===== src/rtl/int_pkg.sv =====
// Shared definitions for the interrupt controller: FSM encoding and default
// vector table layout.
package int_pkg;

  typedef enum logic [1:0] {
    IDLE    = 2'd0,
    REQ     = 2'd1,
    SERVICE = 2'd2
  } state_t;

  localparam int ID_W = 3;

  localparam logic [9:0] DEF_VEC_BASE   = 10'h3F0;
  localparam int         DEF_VEC_STRIDE = 4;

endpackage


===== src/rtl/int_sync_edge.sv =====
// One interrupt line: two-flop synchroniser, a third flop holding the
// previous synchronised value, and a single-cycle rising-edge pulse.
module int_sync_edge (
  input  logic clk,
  input  logic reset,
  input  logic irq,
  output logic rise
);

  logic s1;
  logic s2;
  logic s3;

  // Shift the asynchronous line through the synchroniser and edge-detect flop
  always_ff @(posedge clk or negedge reset) begin
    if (!reset) begin
      s1 <= 1'b0;
      s2 <= 1'b0;
      s3 <= 1'b0;
    end else begin
      s1 <= irq;
      s2 <= s1;
      s3 <= s2;
    end
  end

  assign rise = s2 & ~s3;

endmodule


===== src/rtl/int_ctrl.sv =====
// Interrupt controller: edge-latched pending bits, software mask, fixed
// lowest-index-first priority and the request/ack/service/return handshake
// with the CPU control unit. Every output comes straight from a flop.
module int_ctrl
  import int_pkg::*;
#(
  parameter int                N_IRQ      = 4,
  parameter int                VEC_W      = 10,
  parameter logic [VEC_W-1:0]  VEC_BASE   = VEC_W'(DEF_VEC_BASE),
  parameter int                VEC_STRIDE = DEF_VEC_STRIDE
) (
  input  logic              clk,
  input  logic              reset,
  input  logic [N_IRQ-1:0]  irq,
  input  logic              mask_we,
  input  logic [N_IRQ-1:0]  mask_in,
  input  logic              gie,
  input  logic              int_ack,
  input  logic              reti,
  output logic              int_req,
  output logic [VEC_W-1:0]  int_vec,
  output logic [ID_W-1:0]   int_id,
  output logic              in_service,
  output logic [N_IRQ-1:0]  pending,
  output logic [N_IRQ-1:0]  mask
);

  state_t            state;
  logic [N_IRQ-1:0]  rise;
  logic [N_IRQ-1:0]  eligible;
  logic [N_IRQ-1:0]  ack_clr;
  logic [ID_W-1:0]   winner;
  logic              any_eligible;
  logic [VEC_W-1:0]  winner_vec;

  for (genvar g = 0; g < N_IRQ; g++) begin : g_sync
    int_sync_edge u_sync (
      .clk   (clk),
      .reset (reset),
      .irq   (irq[g]),
      .rise  (rise[g])
    );
  end

  assign eligible     = pending & mask;
  assign any_eligible = |eligible;

  // Priority encoder: scanning downwards lets the lowest eligible index win
  always_comb begin
    winner = '0;
    for (int i = N_IRQ - 1; i >= 0; i--) begin
      if (eligible[i]) winner = ID_W'(i);
    end
  end

  // Vector table entry for the winner; wraps modulo 2**VEC_W by width
  assign winner_vec = VEC_BASE + VEC_W'(VEC_STRIDE) * VEC_W'(winner);

  // One-hot clear of the latched source when the CPU takes the request
  always_comb begin
    ack_clr = '0;
    if (state == REQ && int_ack) begin
      for (int i = 0; i < N_IRQ; i++) begin
        if (int_id == ID_W'(i)) ack_clr[i] = 1'b1;
      end
    end
  end

  // Pending bits: a fresh edge always survives a coincident acknowledge clear
  always_ff @(posedge clk or negedge reset) begin
    if (!reset) pending <= '0;
    else        pending <= (pending & ~ack_clr) | rise;
  end

  // Software mask register
  always_ff @(posedge clk or negedge reset) begin
    if (!reset)       mask <= '0;
    else if (mask_we) mask <= mask_in;
  end

  // Handshake FSM; the request is frozen once issued and nothing nests
  always_ff @(posedge clk or negedge reset) begin
    if (!reset) begin
      state      <= IDLE;
      int_req    <= 1'b0;
      int_vec    <= '0;
      int_id     <= '0;
      in_service <= 1'b0;
    end else begin
      case (state)
        IDLE: begin
          if (gie && any_eligible) begin
            state   <= REQ;
            int_req <= 1'b1;
            int_id  <= winner;
            int_vec <= winner_vec;
          end
        end
        REQ: begin
          if (int_ack) begin
            state      <= SERVICE;
            int_req    <= 1'b0;
            int_vec    <= '0;
            in_service <= 1'b1;
          end
        end
        SERVICE: begin
          if (reti) begin
            state      <= IDLE;
            in_service <= 1'b0;
          end
        end
        default: begin
          state      <= IDLE;
          int_req    <= 1'b0;
          int_vec    <= '0;
          in_service <= 1'b0;
        end
      endcase
    end
  end

endmodule


===== config.mk =====
export PLATFORM = ihp-sg13g2
export DESIGN_NAME = int_ctrl
export DESIGN_NICKNAME = d
export VERILOG_FILES = /design/src/rtl/int_pkg.sv /design/src/rtl/int_sync_edge.sv /design/src/rtl/int_ctrl.sv
export SDC_FILE = /design/constraint.sdc
export NUM_CORES = 1
export LEC_CHECK = 0
export BUFFER_PORTS_ARGS = -buffer_cell sg13g2_buf_2
export CORE_ASPECT_RATIO = 1.1
export CORE_MARGIN = 17
export CORE_UTILIZATION = 30
export CTS_CLUSTER_DIAMETER = 60
export DETAILED_ROUTE_END_ITERATION = 6
export PLACE_DENSITY = 0.64
export SYNTH_ARGS = -nofsm -noshare
export SYNTH_HDL_FRONTEND = slang
export SYNTH_SLANG_ARGS = --single-unit

===== constraint.sdc =====
create_clock -name clk -period 1.4 [get_ports clk]
set_input_delay 0 -clock clk [delete_from_list [all_inputs] [get_ports clk]]
set_output_delay 0 -clock clk [all_outputs]
set_load 0.02 [all_outputs]

==> run_results.csv, run 1 <==
group,metric,value,unit
layout,ff_latch_area,1372,sq um
layout,fin_area,2431,sq um
timing,fin_skew,4.098,ps
layout,final_layout_size_suffix_gt1_share,32.58,%
critical_path,criticalPathCategory,"flip-flop to flip-flop",
routing,first_pass_iters,2,
routing,post_drt_wl_per_cell,25.04,microns
placement,dp_hpwl,2.681,mm
critical_path,crit_start,"state[0]$_DFFE_PN0P_",
placement,dpl-instance-area,2228,sq um
critical_path,cp_max_fo,6,
clocking,clock_sinks,28,
layout,diodes,0,
timing,fin_crit,868.5,ps
layout,final_nets,148,
pwr,power_density,888.4,nW/um^2
routing,num_vias,706,
grt,grt_pass1_vias,811,
synthesis,yosys_warnings,1,
grt,grt_first_pass_wirelength,5.320,mm
critical_path,crit_path_end_kind,"flip-flop",
hold_path,hold_class,"input pin to flip-flop",
clocking,clockBufferDepth,2,
routing,drt_iter0_drc,16,
layout,layout_common_cells,"33 x buf_2, 28 x dfrbpq_1, 9 x o21ai_1",
timing,tightest_slew,227.3,ps
hold_path,worstHoldStart,"reti",
timing,setup_viol,0,
timing,clock.fmax,1.151,GHz
pwr,peakVddDrop,0.003486,V
synthesis,syn_inst,90,
critical_path,arrival,940,ps
synthesis,syn_area_per_cell,21.75,sq um
timing,final_max_slew_viol_count,0,
clocking,clk_latency,190,ps
timing,drv_fanout,0,
timing,hold_viol_final,0,
grt,grt_max_degree,9,
critical_path,timing.rr.start,"state[0]$_DFFE_PN0P_",
clocking,cts_max_level,2,
synthesis,netlist_area,1958,sq um
routing,ant_nets,0,
synthesis,ys_ff_latch,28,
routing,via_per_inst,5.348,
timing,finalCritPeriodShare,62.04,%
routing,dr_wl_metal3,1.659,mm
floorplan,io-pin-count,37,
clocking,clockRootBuffer,"buf_4",
floorplan,floorplan.initialDensity,32.32,%
routing,drc,0,
routing,wl_metal4,7,microns
grt,overflow,0,
routing,routed_wl,3.305,mm
layout,final_common_cell,"buf_2",
clocking,cts_tree,"done",
layout,area_growth_syn_to_layout,24.19,%
routing,wl_metal2,1.639,mm
placement,port_buffers,33,
run,maxCapViolations,0,
run_status,outcome,"finished clean",
floorplan,taps,0,
timing,grt_setup_unrepaired,"false",
critical_path,crit_path_start_kind,"flip-flop",
timing,tns,0,ps
critical_path,worstPathRequired,1470,ps
timing,hold_ws,5.570,ps
layout,layout.filler_cells,378,
clocking,clkTransAtPathRegs,50,ps
grt,grt.total_usage,3.761,%
pwr,leakagePower,240.1,nW
timing,slew_headroom,90.93,%
floorplan,die_x,111.0,microns
synthesis,synth.distinct_cells,20,
placement,gp_congestion,0.5634,
layout,multi_input_area,475.4,sq um
floorplan,die_area,13180,sq um
grt,antenna_found_initial,0,
floorplan,row_count,21,
floorplan,coreArea,6058,sq um
clocking,cts_buffers,5,
floorplan,fp.dieH,118.7,microns
synthesis,yosysSeqAreaShare,70.07,%
per-layer routing:
| metal | track usage (%) | part of all wire (%) | up-vias |
|---|---|---|---|
| Metal4 | 0 | 0.21 | 0 |
| Metal5 | 0 | 0 | - |
| Metal2 | 8.315 | 50 | 308 |
| Metal3 | 6.867 | 50 | 2 |
| Metal1 | - | - | 396 |
path summary, 6_finish.rpt:
path | to | slack, ps | depth (start not counted)
max | pending[1]$_DFF_PN0_ | 530 | 4
min | in_service$_DFFE_PN0P_ | 6 | 4
max reg2reg | pending[1]$_DFF_PN0_ | 530 | 4
min reg2reg | g_sync[0].u_sync.s2$_DFF_PN0_ | 200 | 0
max in group asynchronous | int_id[0]$_DFFE_PN0P_ | 1060 | 2
min in group asynchronous | g_sync[1].u_sync.s1$_DFF_PN0_ | 40 | 1
Yosys cell counts:
master / instances / area, sq um
a21o_1: 1 / 12.70
a21oi_1: 2 / 18.14
a21oi_2: 1 / 14.52
a22oi_1: 2 / 21.70
and2_1: 2 / 18.14
buf_1: 9 / 65.32
dfrbpq_1: 28 / 1372
inv_1: 7 / 38.10
mux2_1: 6 / 108.9
nand2_1: 6 / 43.55
nand2_2: 2 / 21.77
nand2b_1: 5 / 45.36
nand3_1: 2 / 18.14
nand4_1: 2 / 21.77
nor2_1: 1 / 7.258
nor2_2: 1 / 10.89
nor2b_2: 1 / 12.70
nor3_1: 2 / 18.14
o21ai_1: 9 / 81.65
tielo: 1 / 7.258
sequential cells by signal, indices dropped and copies added, names as in the netlist:
name	flops
g_sync.u_sync.s1	4
g_sync.u_sync.s2	4
g_sync.u_sync.s3	4
in_service	1
int_id	2
int_vec	3
mask	4
pending	4
state	2
stage by stage:
step	total power [mW]	util [%]	worst slack, ps	cells
2_1_floorplan	1.684	-	588.0	92
6_report	2.160	40.13	531.5	132
3_3_place_gp	1.874	36.78	567.9	119
3_5_place_dp	1.891	36.78	561.2	119
4_1_cts	2.188	40.13	544.1	132
5_1_grt	2.271	40.13	463.5	132
worst max-delay path, cell delays in order, from the launching register on:
cell      delay (ps)
dfrbpq_1         250
nor2b_2          180
nand3_1          130
o21ai_1          120
o21ai_1           70
what timing repair did:
action | CTS | global route
hold buffers | 8 | 0
hold endpoints to repair | 8 | 0
setup buffers | 0 | 0
gates resized for setup | 0 | 0
final cells by class:
cell class                 instances  area share [%]
inverter                           7           1.567
multi-input combinational         45           19.55
clock buffer                       5           2.985
timing repair buffer              44           18.58
sequential                        28           56.42
tie                                3          0.8955
power by group:
part / switching [mW] / total (mW) / internal (mW)
Sequential: 0.0994 / 1.37 / 1.27
Clock: 0.148 / 0.280 / 0.132
Combinational: 0.289 / 0.513 / 0.224
cells by family after synthesis:
kind of cell           after synthesis  share of synthesized area, %
buffers and inverters               16                         5.283
multiplexers                         6                         5.561
flip-flops                          28                         70.07
AO/OA/AOI/OAI                       15                         7.596
AND/OR/NAND/NOR                     24                         11.12
other                                1                        0.3707
Note: power is estimated with default switching activity, not from simulation.
==> inputs of run 2 (changes only) <==
clock period = 0.8 ns   (was 1.4 ns; I/O delays follow)
==> run 2 against run 1 <==
Effect of this change:
- hold slack better by 6.8 ps
- clock power up 77%
- setup slack lost 510 ps
- flip-flop and latch count unchanged
- final cell count increased by 9.8%
- largest power group unchanged
- fmax grew 12%
- combinational power is 99% higher
- critical path depth unchanged
- highest routed layer unchanged
- sequential share of layout area is 2.3 points lower
- via count is 9.9% higher
- wire length grew 6.5%
==> run_results.csv, run 2 (synthesis gave the netlist of run 1 again) <==
group,metric,value,unit
routing,via_per_inst,5.352,
grt,antenna_found_initial,0,
timing,finalCritPeriodShare,97.16,%
run,maxCapViolations,0,
pwr,power_frac_comb,26.1,%
placement,gp_congestion,0.5543,
grt,grt_first_pass_wirelength,5.702,mm
critical_path,reg2regPathDepth,4,
layout,layout.filler_cells,369,
timing,fin_crit,777.3,ps
critical_path,crit_path_end_kind,"flip-flop",
critical_path,arrival,860,ps
grt,grt.total_usage,4.059,%
clocking,clockRootBuffer,"buf_4",
pwr,p_int,2.930,mW
pwr,p_sw,0.9842,mW
grt,grt_max_degree,9,
layout,multi_input_area,484.4,sq um
layout,fin_area,2564,sq um
clocking,cts_buffers,5,
timing,final_max_slew_viol_count,0,
timing,clock.fmax,1.286,GHz
routing,num_vias,776,
clocking,clkTransAtPathRegs,50,ps
placement,dpl-instance-area,2275,sq um
critical_path,cpPeakStageDelay,210,ps
critical_path,criticalPathCategory,"flip-flop to flip-flop",
timing,tightest_slew,217.1,ps
critical_path,slowest_stage,"dfrbpq_2",
timing,hold_viol_final,0,
clocking,clockBufferDepth,2,
layout,final_common_cell,"buf_2",
critical_path,crit_start,"state[1]$_DFFE_PN0P_",
layout,final_layout_size_suffix_gt1_share,39.31,%
routing,routed_wl,3.520,mm
pwr,power_density,1527,nW/um^2
critical_path,crit_chain,"nor2_2, nand2_2, a21oi_2, mux2_1",
critical_path,endpoint,"int_id[0]$_DFFE_PN0P_",
routing,drt_iter0_drc,34,
critical_path,crit_path_start_kind,"flip-flop",
pwr,leakagePower,233.6,nW
timing,grt_setup_unrepaired,"true",
timing,drv_fanout,0,
pwr,total_power,3.915,mW
floorplan,die_x,111.0,microns
clocking,clock_sinks,28,
critical_path,timing.rr.start,"state[1]$_DFFE_PN0P_",
timing,fin_skew,4.466,ps
routing,drc,0,
floorplan,die_area,13180,sq um
critical_path,r2r-end,"int_id[0]$_DFFE_PN0P_",
critical_path,cp_max_fo,5,
critical_path,r2r_slack,20,ps
hold_path,hold_class,"input pin to flip-flop",
routing,post_drt_wl_per_cell,24.28,microns
floorplan,fp.dieH,118.7,microns
grt,grt_pass1_vias,861,
clocking,clk_latency,190,ps
layout,ff_latch_area,1386,sq um
floorplan,floorplan.initialDensity,32.32,%
critical_path,worstPathRequired,880,ps
timing,setup_viol,0,
timing,slew_headroom,91.34,%
timing,tns,0,ps
run_status,outcome,"finished clean",
routing,ant_nets,0,
routing,first_pass_iters,2,
layout,diodes,0,
floorplan,coreArea,6058,sq um
placement,port_buffers,33,
layout,area_growth_syn_to_layout,30.95,%
layout,layout_common_cells,"36 x buf_2, 20 x dfrbpq_1, 12 x buf_1",
clocking,cts_max_level,2,
layout,final_nets,161,
pwr,peakVddDrop,0.01413,V
grt,overflow,0,
placement,dp_hpwl,2.685,mm
pwr,p_seq_share,61.3,%
floorplan,row_count,21,
pwr,p_sw_share,25.14,%
clocking,cts_tree,"done",
timing,hold_ws,12.36,ps
pwr,pwr-share-clk,12.6,%
floorplan,io-pin-count,37,
floorplan,taps,0,
## run 2: changes by cell type in the layout (fill, tap and decap cells not counted)
cell / before / now
buf_1: 3 / 12
dfrbpq_1: 28 / 20
dfrbpq_2: 0 / 8
buf_2: 33 / 36
nand2_1: 6 / 4
nand2_2: 2 / 4
and2_1: 2 / 1
and2_2: 0 / 1
dlygate4sd3_1: 8 / 9
## run 2: cell type report
class | count | area share [%]
multi-input combinational | 45 | 18.90
timing repair buffer | 57 | 21.87
clock buffer | 5 | 2.831
inverter | 7 | 1.486
tie | 3 | 0.8493
sequential | 28 | 54.07
## run 2: what timing repair did
action                     CTS  global route
hold endpoints to repair     9             0
cloned                       0             0
resized for setup            1             7
hold buffers                 9             0
pin swaps                    2             7
setup buffers                2             5
setup endpoints to repair    4            10
## run 2: power groups by stage
stage	logic, mW	clock network, mW	registers [mW]
floorplan	0.457	0	2.50
global placement	0.919	0	2.40
detailed placement	0.939	0	2.41
CTS	0.981	0.514	2.40
global route	1.11	0.579	2.43
finish	1.02	0.495	2.40
## run 2: per-layer routing
metal	routed length (microns)	GRT usage (%)	vias up	share of wire, %
Metal1	-	-	422	-
Metal2	1736	9.446	348	49
Metal3	1750	7.059	6	50
Metal4	34	0	0	0.97
Metal5	0	0	-	0
## run 2: worst max-delay path, delay by kind of cell (launching register included)
family	cells	cell delay, ps
compound gates	1	110
flops	1	210
simple gates	2	150
mux	1	180
## run 2: how the worst min path moves through the flow
stage | startpoint | end | slack (ps) | cells past startpoint
3_5_place_dp | irq[0] | g_sync[0].u_sync.s1$_DFF_PN0_ | 90 | 1
5_1_grt | gie | int_vec[3]$_DFFE_PN0P_ | 20 | 3
2_1_floorplan | irq[0] | g_sync[0].u_sync.s1$_DFF_PN0_ | 30 | 0
6_report | gie | int_vec[3]$_DFFE_PN0P_ | 10 | 3
3_3_place_gp | irq[1] | g_sync[1].u_sync.s1$_DFF_PN0_ | 90 | 1
4_1_cts | gie | int_vec[3]$_DFFE_PN0P_ | 10 | 3
## run 2: metrics by stage
step / cells / util [%] / worst slack [ps]
5_1_grt: 145 / 42.32 / -21.05
3_5_place_dp: 124 / 37.56 / -5.162
6_report: 145 / 42.32 / 22.68
4_1_cts: 140 / 41.45 / 2.021
3_3_place_gp: 124 / 37.56 / 24.55
2_1_floorplan: 92 / - / 3.963
